`src/rtl/reset_sequencer.sv`:
```
// reset_sequencer
//   Turns PLL lock, raw reset buttons and a software request into NUM_OUT
//   staggered, synchronously released resets. It also reports the last
//   reset cause and a saturating count of reset requests.
//
// Ports
//   clk            single clock
//   reset_i        asynchronous active-high hard reset
//   locked_i       PLL lock (asynchronous, 2-FF synchronised)
//   btn_i          raw button pins (asynchronous, synchronised + debounced)
//   sw_reset_i     software reset request, synchronous to clk
//   reset_o        active-high resets, released in index order
//   ready_o        high once every reset_o bit is released
//   cause_o        last cause: 0 POR, 1 lock loss, 2 button, 3 software
//   reset_count_o  requests since reset_i, saturating at 255
//
// state      | meaning
// WAIT_LOCK  | all resets asserted, waiting for lock and no request
// HOLD       | lock stable, counting HOLD_CYCLES before release
// RELEASE    | dropping reset_o[k] every STAGGER_CYCLES
// RUN        | all resets released, ready_o high
module reset_sequencer #(
  parameter int NUM_OUT         = 4,
  parameter int NUM_BTN         = 1,
  parameter int BTN_ACTIVE_LOW  = 1,
  parameter int HOLD_CYCLES     = 31,
  parameter int STAGGER_CYCLES  = 16,
  parameter int DEBOUNCE_CYCLES = 1024
) (
  input  logic               clk,
  input  logic               reset_i,
  input  logic               locked_i,
  input  logic [NUM_BTN-1:0] btn_i,
  input  logic               sw_reset_i,
  output logic [NUM_OUT-1:0] reset_o,
  output logic               ready_o,
  output logic [1:0]         cause_o,
  output logic [7:0]         reset_count_o
);

  localparam int HW = $clog2(HOLD_CYCLES + 1);
  localparam int SW = $clog2(STAGGER_CYCLES + 1);
  localparam int DW = $clog2(DEBOUNCE_CYCLES);
  localparam logic [HW-1:0] HOLD_LAST = HW'(HOLD_CYCLES - 1);
  localparam logic [SW-1:0] STAG_LAST = SW'(STAGGER_CYCLES - 1);
  localparam logic [DW-1:0] DEB_LAST  = DW'(DEBOUNCE_CYCLES - 1);
  // Value of reset_o on the RELEASE entry edge: only bit 0 dropped.
  localparam logic [NUM_OUT-1:0] FIRST_DROP = ~NUM_OUT'(1);

  typedef enum logic [1:0] {
    S_WAIT_LOCK,
    S_HOLD,
    S_RELEASE,
    S_RUN
  } state_t;

  // Synchronisers. Buttons are normalised before synchronising so the
  // all-zero reset value means "released" regardless of pin polarity.
  logic               lock_meta_q, lock_s_q;
  logic [NUM_BTN-1:0] btn_norm, btn_meta_q, btn_sync_q;

  assign btn_norm = (BTN_ACTIVE_LOW != 0) ? ~btn_i : btn_i;

  always_ff @(posedge clk or posedge reset_i) begin
    if (reset_i) begin
      lock_meta_q <= 1'b0;
      lock_s_q    <= 1'b0;
      btn_meta_q  <= '0;
      btn_sync_q  <= '0;
    end else begin
      lock_meta_q <= locked_i;
      lock_s_q    <= lock_meta_q;
      btn_meta_q  <= btn_norm;
      btn_sync_q  <= btn_meta_q;
    end
  end

  // Debounce: a change is accepted only after DEBOUNCE_CYCLES consecutive
  // cycles of disagreement; any agreeing cycle restarts the count.
  logic [NUM_BTN-1:0] btn_deb_q, btn_deb_d;
  logic [DW-1:0]      deb_cnt_q [NUM_BTN];
  logic [DW-1:0]      deb_cnt_d [NUM_BTN];

  always_comb begin
    btn_deb_d = btn_deb_q;
    deb_cnt_d = '{default: '0};
    for (int i = 0; i < NUM_BTN; i++) begin
      if (btn_sync_q[i] != btn_deb_q[i]) begin
        if (deb_cnt_q[i] == DEB_LAST) btn_deb_d[i] = ~btn_deb_q[i];
        else                          deb_cnt_d[i] = deb_cnt_q[i] + 1'b1;
      end
    end
  end

  always_ff @(posedge clk or posedge reset_i) begin
    if (reset_i) begin
      btn_deb_q <= '0;
      deb_cnt_q <= '{default: '0};
    end else begin
      btn_deb_q <= btn_deb_d;
      deb_cnt_q <= deb_cnt_d;
    end
  end

  logic btn_req, lock_req, any_req;
  assign btn_req  = |btn_deb_q;
  assign lock_req = ~lock_s_q;
  assign any_req  = lock_req | btn_req | sw_reset_i;

  state_t             state_q;
  logic [HW-1:0]      hold_cnt_q;
  logic [SW-1:0]      stag_cnt_q;
  logic [NUM_OUT-1:0] reset_q;
  logic               ready_q;
  logic [1:0]         cause_q;
  logic [7:0]         count_q;

  always_ff @(posedge clk or posedge reset_i) begin
    if (reset_i) begin
      state_q    <= S_WAIT_LOCK;
      hold_cnt_q <= '0;
      stag_cnt_q <= '0;
      reset_q    <= '1;
      ready_q    <= 1'b0;
      cause_q    <= 2'd0;
      count_q    <= 8'd0;
    end else if (state_q == S_WAIT_LOCK) begin
      // A request that persists here is neither counted nor re-attributed.
      reset_q    <= '1;
      ready_q    <= 1'b0;
      hold_cnt_q <= '0;
      stag_cnt_q <= '0;
      if (!any_req) state_q <= S_HOLD;
    end else if (any_req) begin
      state_q    <= S_WAIT_LOCK;
      reset_q    <= '1;
      ready_q    <= 1'b0;
      hold_cnt_q <= '0;
      stag_cnt_q <= '0;
      if (count_q != 8'hFF) count_q <= count_q + 8'd1;
      if (lock_req)     cause_q <= 2'd1;
      else if (btn_req) cause_q <= 2'd2;
      else              cause_q <= 2'd3;
    end else begin
      case (state_q)
        S_HOLD: begin
          if (hold_cnt_q == HOLD_LAST) begin
            state_q    <= S_RELEASE;
            reset_q    <= FIRST_DROP;
            stag_cnt_q <= '0;
          end else begin
            hold_cnt_q <= hold_cnt_q + 1'b1;
          end
        end
        S_RELEASE: begin
          // Outputs drop low-index first, so a left shift releases the next one.
          if (reset_q == '0) begin
            state_q <= S_RUN;
            ready_q <= 1'b1;
          end else if (stag_cnt_q == STAG_LAST) begin
            reset_q    <= reset_q << 1;
            stag_cnt_q <= '0;
          end else begin
            stag_cnt_q <= stag_cnt_q + 1'b1;
          end
        end
        S_RUN: begin
          reset_q <= '0;
          ready_q <= 1'b1;
        end
        default: state_q <= S_WAIT_LOCK;
      endcase
    end
  end

  assign reset_o       = reset_q;
  assign ready_o       = ready_q;
  assign cause_o       = cause_q;
  assign reset_count_o = count_q;

endmodule

```
`config.mk`:
```
export PLATFORM = asap7
export DESIGN_NAME = reset_sequencer
export DESIGN_NICKNAME = d
export VERILOG_FILES = /design/src/rtl/reset_sequencer.sv
export SDC_FILE = /design/constraint.sdc
export NUM_CORES = 1
export LEC_CHECK = 0
export ABC_AREA = 1
export BUFFER_PORTS_ARGS = -buffer_cell BUFx2_ASAP7_75t_R
export CORE_UTILIZATION = 50
export CORNER = TC
export CTS_CLUSTER_DIAMETER = 15
export DETAILED_ROUTE_END_ITERATION = 8
export PLACE_DENSITY = 0.77
export SLEW_MARGIN = 20
export SYNTH_ARGS = -nofsm -noshare
export SYNTH_HDL_FRONTEND = slang
export SYNTH_SLANG_ARGS = --single-unit
```
`constraint.sdc`:
```
# times in ps, capacitances in fF
create_clock -name clk -period 390 [get_ports clk]
set_input_delay 39 -clock clk [delete_from_list [all_inputs] [get_ports clk]]
set_output_delay 39 -clock clk [all_outputs]
set_load 1 [all_outputs]
```
==> impl_metrics.ini, run 1 <==
[critical_path]
critPathRequiredTime_ps = 426
worst_r2r_startpoint = state_q[0]
worst_ep_arrival_time_ps = 324
ff2ff_path_depth = 7
crit_path_max_fanout = 9
critPathCaptureType = flop
r2r_end = stag_cnt_q[2]
r2r_setup_slack_ps = 102
crit_path_start_kind = flop
path_class = reg -> reg

[power]
worst_ir_drop_vdd_uv = 1980
power.static_leakage_nw = 26.2
clock_power_frac = 0.184
power.share.combinational = 0.399
power_per_cell_area_nw_per_um2 = 7870
power_report.internal_total_w = 0.000186
power_frac_seq = 0.417
sw_frac_of_total = 0.419
power.net_switching_w = 0.000134
report.power.total_w = 0.000321

[yosys]
synth_cell_types = 28
synth_comb_area_leader = simple AND/OR/NAND/NOR gates
synth_compound_gate_area_share = 0.133
top_cell_type_s_share_of_synthesized_area = 0.454
synthXorXnorAreaFrac = 0.0461
synth_area_per_cell_sq_um = 0.143
synth_top_area_cell = DFFASRHQNx1_ASAP7_75t_R
synth.top_cells.by_area = DFFASRHQNx1_ASAP7_75t_R 45%, NAND2x1_ASAP7_75t_R 9.5%, OAI21x1_ASAP7_75t_R 7.0%
synth.yosys.seq_area_share = 0.454
syn-cell-area_sq_um = 35.1
adder_cell_area_share_of_the_yosys_netlist = 0
postSynthCellCount = 245
synthSimpleGateAreaFrac = 0.296
yosysWarnings = 1
synth.ff_latch_count = 42

[global_route]
gr-usage-all-layers = 0.0615
grt_pass1_wl_microns = 878
pin_count_of_the_biggest_net_entering_global_routing = 23
grt_pass1_vias = 2048
grt_remaining_overflow = 0

[finish]
total_area_of_multi_input_combinational_cells_sq_um = 16.7
layout-drive-gt1-share = 0.199
area.growth.synth_to_final_pct = 16.1
design_area_sq_um = 40.7
filler_cell_count = 339
finish.net_count = 320
seq_area_sq_um = 15.9
insertedDiodeCount = 0

[timing]
maxClockFrequency_mhz = 3470
timing.slew.headroom = 0.383
report.final.hold_viol_count = 0
min_period_over_period = 0.739
max_slew.worst_pin.slew_ps = 197
maxSlewViolCount = 0
timing.final.crit_period_ps = 288
worst_clock_skew_ps = 5.78
setup_tns_ps = 0
finalSetupViolations = 0
unrepaired_setup_endpoints_after_global_routing = false

[floorplan]
fp.dieArea_sq_um = 108
num_rows = 30
core_area_sq_um = 67.4
floorplan.die.width_microns = 10.4
fp.dieH_microns = 10.4
start_util = 0.521
ioPinCount = 20

[clock_tree]
cts-root-buf = BUFx2_ASAP7_75t_R
ctsHtreeMaxLevel = 2
holdBufCountCts = 4
clkSlewWorstSetupHoldPaths_ps = 38
post_cts_resized = 0
clock_latency_ps = 54
number_of_clock_buffers_inserted_by_tritoncts = 5
cts.sink_count = 42
clock_tree_from_tritoncts = done
clock_path_buffers = 2
cts_setup_buffers = 0

[drt]
route.vias.total = 2141
avgViaCountPerCell = 5.69
drt_iter0_drc = 45
drt_drc_violations_left = 0
drt_wl_total_microns = 498
firstDrtPassIters = 4
route.antenna.remaining_nets = 0
routed_wire_length_per_instance_microns = 1.32

[place]
hpwlAfterDp_microns = 387
count_of_input_and_output_buffers = 19
placement.cell_area_sq_um = 39.9
routabilityCongestion = 0.558

[run_status]
run_status = finished, final reports clean

[hold_path]
hold_path_startpoint = locked_i
hold_path_depth = 3
holdCritPathClass = in -> reg
worst_hold_path.endpoint = lock_meta_q

[flow_run]
maxCapViolCount = 0
-- metrics by stage --
step	worst slack (ps)	utilization	hold WS, ps	cells
finish	102	0.605	14.0	376
global route	89.4	0.605	9.11	376
CTS	102	0.605	10.8	376
detailed placement	108	0.592	44.6	364
global placement	115	0.592	44.4	364
floorplan	131	-	28.6	286
-- registers in the layout, summed over array words and instances, names as in the netlist, 2 cells and up --
name and flops:
state_q 2, cause_o 2, deb_cnt_q 10, hold_cnt_q 5, stag_cnt_q 5, reset_o 4
reset_count_o 8
-- layout by cell type (no fill, tap or decap), drive strengths merged --
cell	instances
AND2	5
AND3	14
AO21	6
AOI21	8
AOI211	1
BUF	31
DFFASRHQN	42
INV	48
NAND2	41
NAND3	12
NOR2	22
NOR3	2
OA21	3
OA22	1
OAI21	21
OAI22	1
OR3	4
OR4	2
TIEHI	42
XNOR2	3
XOR2	7
-- cell usage after synthesis (all sizes together) --
master and instances:
OR4 2, AO21 6, OAI22 1, OA21 3, AND2 5, INV 47
OAI21 21, TIEHI 1, NOR2 22, NAND3 12, DFFASRHQN 42, XOR2 7
XNOR2 3, OA22 1, AND3 14, AOI211 1, NAND2 41, OR3 4
NOR3 2, AOI21 8, BUF 2
-- worst max-delay path by stage --
| stage | startpoint | end | slack [ps] | depth (start not counted) |
|---|---|---|---|---|
| 3_5_place_dp | state_q[0] | stag_cnt_q[3] | 108 | 7 |
| 4_1_cts | state_q[0] | stag_cnt_q[2] | 102 | 7 |
| 6_report | state_q[0] | stag_cnt_q[2] | 102 | 7 |
| 3_3_place_gp | state_q[0] | stag_cnt_q[3] | 115 | 7 |
| 5_1_grt | state_q[0] | stag_cnt_q[2] | 89 | 7 |
| 2_1_floorplan | state_q[0] | reset_o[1] | 131 | 7 |
-- per-layer routing --
layer	vias to the layer above	global-route usage	routed length, microns	part of all wire
M1	860	-	-	-
M2	1180	0.141	192	0.39
M3	84	0.120	254	0.51
M4	17	0.0182	37	0.074
M5	0	0.0213	13	0.026
M6	0	0	0	0
M7	-	0	0	0
-- critical path, stage by stage, from the launching register on --
cell and delay, ps:
DFFASRHQNx1_ASAP7_75t_R 88, INVx2_ASAP7_75t_R 37, NOR2x2_ASAP7_75t_R 18, NAND2x2_ASAP7_75t_R 33, NOR2x1_ASAP7_75t_R 26, NOR2x2_ASAP7_75t_R 33
NAND3x1_ASAP7_75t_R 16, NAND2x1_ASAP7_75t_R 14
-- power by group through the flow --
stage / registers (W) / logic, W / clock network (W)
floorplan: 0.000134 / 0.000107 / 0
global route: 0.000135 / 0.000136 / 0.0000638
detailed placement: 0.000137 / 0.000128 / 0
finish: 0.000134 / 0.000128 / 0.0000591
global placement: 0.000137 / 0.000127 / 0
CTS: 0.000134 / 0.000129 / 0.0000610
-- final cells by class --
class	instances	share of cell area
inverters	47	0.0537
flip-flops and latches	42	0.391
clock inverters	1	0.00179
well taps	60	0.0429
repair buffers	24	0.0433
multi-input cells	153	0.410
tie cells	42	0.0451
clock buffers	7	0.0125
-- logic make-up after synthesis --
| group | after synthesis |
|---|---|
| buffers and inverters | 49 |
| AOI/OAI and AO/OA | 41 |
| DFF | 42 |
| other | 1 |
| and+or+nand+nor | 102 |
| xor gates and xnor gates | 10 |
Note: power is estimated with default switching activity, not from simulation.
==> run 2: changes to the inputs <==
--- a/config.mk
+++ b/config.mk
@@ -11,7 +11,7 @@
 export CORNER = TC
 export CTS_CLUSTER_DIAMETER = 15
 export DETAILED_ROUTE_END_ITERATION = 8
-export PLACE_DENSITY = 0.77
+export PLACE_DENSITY = 0.8
 export SLEW_MARGIN = 20
 export SYNTH_ARGS = -nofsm -noshare
 export SYNTH_HDL_FRONTEND = slang
==> constraint.sdc (replaced) <==
# times in ps, capacitances in fF
create_clock -name clk -period 242 [get_ports clk]
set_input_delay 24.2 -clock clk [delete_from_list [all_inputs] [get_ports clk]]
set_output_delay 24.2 -clock clk [all_outputs]
set_load 1 [all_outputs]
==> impl_metrics.ini, run 2 (synthesis results as in run 1) <==
[clock_tree]
clock_tree_from_tritoncts = done
ctsHtreeMaxLevel = 2
clock_path_buffers = 2
cts.sink_count = 42
clkSlewWorstSetupHoldPaths_ps = 41
cts-root-buf = BUFx2_ASAP7_75t_R
number_of_clock_buffers_inserted_by_tritoncts = 5
clock_latency_ps = 55

[floorplan]
ioPinCount = 20
num_rows = 30
fp.dieH_microns = 10.4
floorplan.die.width_microns = 10.4
fp.dieArea_sq_um = 108
core_area_sq_um = 67.4
start_util = 0.521

[drt]
m3RoutedLength_microns = 305
firstDrtPassIters = 2
routed_wire_length_per_instance_microns = 1.35
route.antenna.remaining_nets = 0
drt_wl_total_microns = 567
drt_drc_violations_left = 0
drt_iter0_drc = 32
m2_wl_microns = 213
detailroute.wirelength.m4_microns = 35
avgViaCountPerCell = 5.65
route.vias.total = 2373

[finish]
largest_register_ffs = 10
seq_area_sq_um = 15.9
layout_common_cells = 42 x DFFASRHQNx1_ASAP7_75t_R, 42 x TIEHIx1_ASAP7_75t_R, 39 x INVx1_ASAP7_75t_R, 39 x BUFx3_ASAP7_75t_R, 38 x NAND2x1_ASAP7_75t_R
total_area_of_multi_input_combinational_cells_sq_um = 16.8
layout-drive-gt1-share = 0.300
design_area_sq_um = 45.0
filler_cell_count = 346
finish.net_count = 364
insertedDiodeCount = 0
area.growth.synth_to_final_pct = 28.2
largest_register = deb_cnt_q

[power]
clock_power_frac = 0.200
power.share.combinational = 0.459
power.net_switching_w = 0.000232
power_per_cell_area_nw_per_um2 = 13400
worst_ir_drop_vdd_uv = 4860
power_report.internal_total_w = 0.000372
power_frac_seq = 0.341
power.static_leakage_nw = 33.8
sw_frac_of_total = 0.385

[timing]
timing.final.crit_period_ps = 241
hold_ws_ps = 4.69
min_period_over_period = 0.994
report.final.hold_viol_count = 0
max_slew.worst_pin.slew_ps = 90.0
setup_tns_ps = 0
finalSetupViolations = 0
worst_clock_skew_ps = 6.81
unrepaired_setup_endpoints_after_global_routing = true
maxClockFrequency_mhz = 4160
timing.slew.headroom = 0.719
maxSlewViolCount = 0

[place]
placement.cell_area_sq_um = 43.0
count_of_input_and_output_buffers = 19
routabilityCongestion = 0.537
hpwlAfterDp_microns = 431

[critical_path]
crit_path_start = lock_s_q
crit_path_start_kind = flop
critPathCaptureType = flop
crit_path_max_fanout = 4
worst_r2r_startpoint = lock_s_q
path_class = reg -> reg
worst_ep_arrival_time_ps = 277
critPathRequiredTime_ps = 278
ff2ff_path_depth = 7
r2r_setup_slack_ps = 1
r2r_end = hold_cnt_q[4]

[global_route]
grt_pass1_wl_microns = 938
gr-usage-all-layers = 0.0658
grt_pass1_vias = 2227
pin_count_of_the_biggest_net_entering_global_routing = 29
grt_remaining_overflow = 0

[flow_run]
maxCapViolCount = 0

[hold_path]
holdCritPathClass = in -> async

[run_status]
run_status = finished, final reports clean
==> run 2: cell types whose count changed in the layout (fill, tap and decap cells not counted) <==
cell                 before  now
BUFx3_ASAP7_75t_R         1   39
BUFx8_ASAP7_75t_R         0    1
INVx3_ASAP7_75t_R         3    2
BUFx2_ASAP7_75t_R        30   32
NAND2x2_ASAP7_75t_R       3    4
INVx2_ASAP7_75t_R         5    6
BUFx6f_ASAP7_75t_R        0    2
BUFx10_ASAP7_75t_R        0    1
INVx1_ASAP7_75t_R        40   39
==> run 2: stage by stage <==
stage | setup WS, ps | utilization | power, W | std cells
global placement | 1.72 | 0.638 | 0.000472 | 398
detailed placement | -3.50 | 0.638 | 0.000476 | 398
floorplan | -16.8 | - | 0.000387 | 286
CTS | -2.03 | 0.660 | 0.000600 | 415
global route | -7.95 | 0.668 | 0.000626 | 420
finish | 1.42 | 0.668 | 0.000604 | 420
==> run 2: critical path: stages, from the launching register on <==
cell and delay, ps:
DFFASRHQNx1_ASAP7_75t_R 83, INVx2_ASAP7_75t_R 18, NAND3x1_ASAP7_75t_R 18, BUFx6f_ASAP7_75t_R 22
AO21x1_ASAP7_75t_R 26, BUFx3_ASAP7_75t_R 21, AOI21x1_ASAP7_75t_R 11, OA21x2_ASAP7_75t_R 23
==> run 2: repair_timing <==
item	4_1_cts	5_1_grt
setup buffers	2	5
resized for setup	1	1
hold buffers	7	0
pin swaps	6	5
endpoints found under the hold margin	23	0
cloned	0	1
endpoints found under the setup margin	8	10
==> run 2: power by group through the flow <==
stage | registers, W | clock network, W | logic [W]
5_1_grt | 0.000208 | 0.000128 | 0.000291
2_1_floorplan | 0.000216 | 0 | 0.000171
3_5_place_dp | 0.000212 | 0 | 0.000263
4_1_cts | 0.000206 | 0.000123 | 0.000271
6_report | 0.000206 | 0.000121 | 0.000277
3_3_place_gp | 0.000212 | 0 | 0.000260
==> run 2: worst max path at each step <==
stage                     to  cells past startpoint
6_report       hold_cnt_q[4]                      7
5_1_grt        stag_cnt_q[0]                      7
4_1_cts        stag_cnt_q[0]                      7
3_5_place_dp   stag_cnt_q[0]                      7
3_3_place_gp      reset_o[2]                      7
2_1_floorplan     reset_o[1]                      7
==> run 2: per-layer routing <==
layer / vias up / track usage / part of all wire
M1: 948 / - / -
M2: 1325 / 0.136 / 0.38
M3: 84 / 0.146 / 0.54
M4: 16 / 0.0193 / 0.062
M5: 0 / 0.0159 / 0.021
M6: 0 / 0 / 0
M7: - / 0 / 0
==> run 2: final cells by class <==
cell class                 count  area share
tap                           60      0.0389
sequential                    42       0.354
inverter                      47      0.0490
tie                           42      0.0409
multi-input combinational    154       0.375
clock buffer                   8      0.0182
timing repair buffer          67       0.125
==> run 3: changes to the inputs <==
--- a/config.mk
+++ b/config.mk
@@ -6,12 +6,14 @@
 export NUM_CORES = 1
 export LEC_CHECK = 0
 export ABC_AREA = 1
+export ABC_CLOCK_PERIOD_IN_PS = 310
 export BUFFER_PORTS_ARGS = -buffer_cell BUFx2_ASAP7_75t_R
 export CORE_UTILIZATION = 50
 export CORNER = TC
 export CTS_CLUSTER_DIAMETER = 15
 export DETAILED_ROUTE_END_ITERATION = 8
-export PLACE_DENSITY = 0.8
+export PLACE_DENSITY = 0.77
+export SETUP_SLACK_MARGIN = 20.0
 export SLEW_MARGIN = 20
 export SYNTH_ARGS = -nofsm -noshare
 export SYNTH_HDL_FRONTEND = slang
==> constraint.sdc (replaced) <==
# times in ps, capacitances in fF
create_clock -name clk -period 310 [get_ports clk]
set_input_delay 31 -clock clk [delete_from_list [all_inputs] [get_ports clk]]
set_output_delay 31 -clock clk [all_outputs]
set_load 1 [all_outputs]
==> impl_metrics.ini, run 3 (synthesis results as in run 1) <==
[hold_path]
holdCritPathClass = in -> async

[clock_tree]
cts.sink_count = 42
clkSlewWorstSetupHoldPaths_ps = 37
ctsHtreeMaxLevel = 2
post_cts_resized = 0
cts_setup_buffers = 0
clock_tree_from_tritoncts = done
clock_latency_ps = 54
cts-root-buf = BUFx2_ASAP7_75t_R
number_of_clock_buffers_inserted_by_tritoncts = 5
clock_path_buffers = 2

[finish]
insertedDiodeCount = 0
fin_cells = 379
finish.net_count = 323
filler_cell_count = 368
largest_register = deb_cnt_q
design_area_sq_um = 41.3
largest_register_ffs = 10
area.growth.synth_to_final_pct = 17.7
layout_common_cells = 42 x DFFASRHQNx1_ASAP7_75t_R, 42 x TIEHIx1_ASAP7_75t_R, 40 x INVx1_ASAP7_75t_R
layout-drive-gt1-share = 0.207

[critical_path]
critPathRequiredTime_ps = 345
path_class = reg -> reg
crit_path_start_kind = flop
worst_ep_arrival_time_ps = 309
critPathCaptureType = flop
crit_path_max_fanout = 9

[drt]
m2_wl_microns = 201
drt_wl_total_microns = 496
route.vias.total = 2170
m3RoutedLength_microns = 257
drt_iter0_drc = 45
routed_wire_length_per_instance_microns = 1.31
drt_drc_violations_left = 0
route.antenna.remaining_nets = 0
firstDrtPassIters = 2
avgViaCountPerCell = 5.73
topmost_layer_with_routed_signal_wires = M5
detailroute.wirelength.m4_microns = 27

[floorplan]
num_rows = 30
ioPinCount = 20
start_util = 0.521
fp.dieH_microns = 10.4
core_area_sq_um = 67.4
fp.dieArea_sq_um = 108
floorplan.die.width_microns = 10.4

[flow_run]
maxCapViolCount = 0

[place]
placedCellCount = 366
count_of_input_and_output_buffers = 19
routabilityCongestion = 0.521
placement.cell_area_sq_um = 40.1
hpwlAfterDp_microns = 386

[timing]
maxSlewViolCount = 0
max_slew.worst_pin.slew_ps = 153
report.final.hold_viol_count = 0
timing.slew.headroom = 0.521
unrepaired_setup_endpoints_after_global_routing = false
min_period_over_period = 0.885
finalSetupViolations = 0
maxClockFrequency_mhz = 3640
timing.final.crit_period_ps = 274
hold_ws_ps = 4.98
worst_clock_skew_ps = 5.05
setup_tns_ps = 0

[power]
power.static_leakage_nw = 27.0
power_per_cell_area_nw_per_um2 = 10300
worst_ir_drop_vdd_uv = 2980

[global_route]
grt_pass1_vias = 2055
pin_count_of_the_biggest_net_entering_global_routing = 28
grt_pass1_wl_microns = 882
grt_remaining_overflow = 0
gr-usage-all-layers = 0.0613

[run_status]
run_status = finished, final reports clean
==> run 3: changes by cell type in the layout (fill, tap and decap cells not counted), sizes merged <==
| cell | before | now |
|---|---|---|
| BUF | 75 | 35 |
| NAND2 | 42 | 41 |
==> run 3: power by group <==
part           leakage, nW  internal [W]  switching [W]
clock                0.955     0.0000438      0.0000499
combinational         19.4     0.0000698      0.0000987
sequential            6.70      0.000144      0.0000211
==> run 3: worst paths after layout <==
path / from / endpoint / slack, ps / depth (start not counted)
max: btn_deb_q / stag_cnt_q[4] / 36 / 6
min: reset_i / stag_cnt_q[0] / 5 / 2
max reg2reg: btn_deb_q / stag_cnt_q[4] / 36 / 6
min reg2reg: lock_meta_q / lock_s_q / 45 / 1
max in group asynchronous: reset_i / cause_o[0] / 213 / 3
min in group clk: btn_i / btn_meta_q / 8 / 4
==> run 3: cell type report <==
cell class	instances	area, sq um	share of cell area
well taps	60	1.75	0.0424
multi-input cells	153	16.7	0.404
clock buffers	8	0.816	0.0198
inverters	47	2.19	0.0530
tie cells	42	1.84	0.0445
repair buffers	27	2.07	0.0502
flip-flops and latches	42	15.9	0.386
==> run 3: worst max-delay path, stage by stage, from the launching register on <==
cell and delay [ps]:
DFFASRHQNx1_ASAP7_75t_R 85, INVx3_ASAP7_75t_R 19, NOR3x2_ASAP7_75t_R 24, NAND2x2_ASAP7_75t_R 29, OAI22x1_ASAP7_75t_R 56, NOR2x1_ASAP7_75t_R 24, AOI21x1_ASAP7_75t_R 15
==> run 3: what timing repair did <==
action                     in CTS  in global routing
setup endpoints to repair       0                  0
hold buffers                    4                  1
hold endpoints to repair        2                  1
==> run 3: stage by stage <==
step	util	worst slack, ps	total power [W]
2_1_floorplan	-	50.9	0.000303
3_3_place_gp	0.595	41.3	0.000335
3_5_place_dp	0.595	37.0	0.000338
4_1_cts	0.612	35.0	0.000430
5_1_grt	0.613	24.5	0.000445
6_report	0.613	35.6	0.000427
==> run 3: layer usage <==
metal | up-vias | GRT usage
M2 | 1229 | 0.136
M5 | 0 | 0.0151
M7 | - | 0
M1 | 865 | -
M3 | 62 | 0.125
M4 | 14 | 0.0231
M6 | 0 | 0
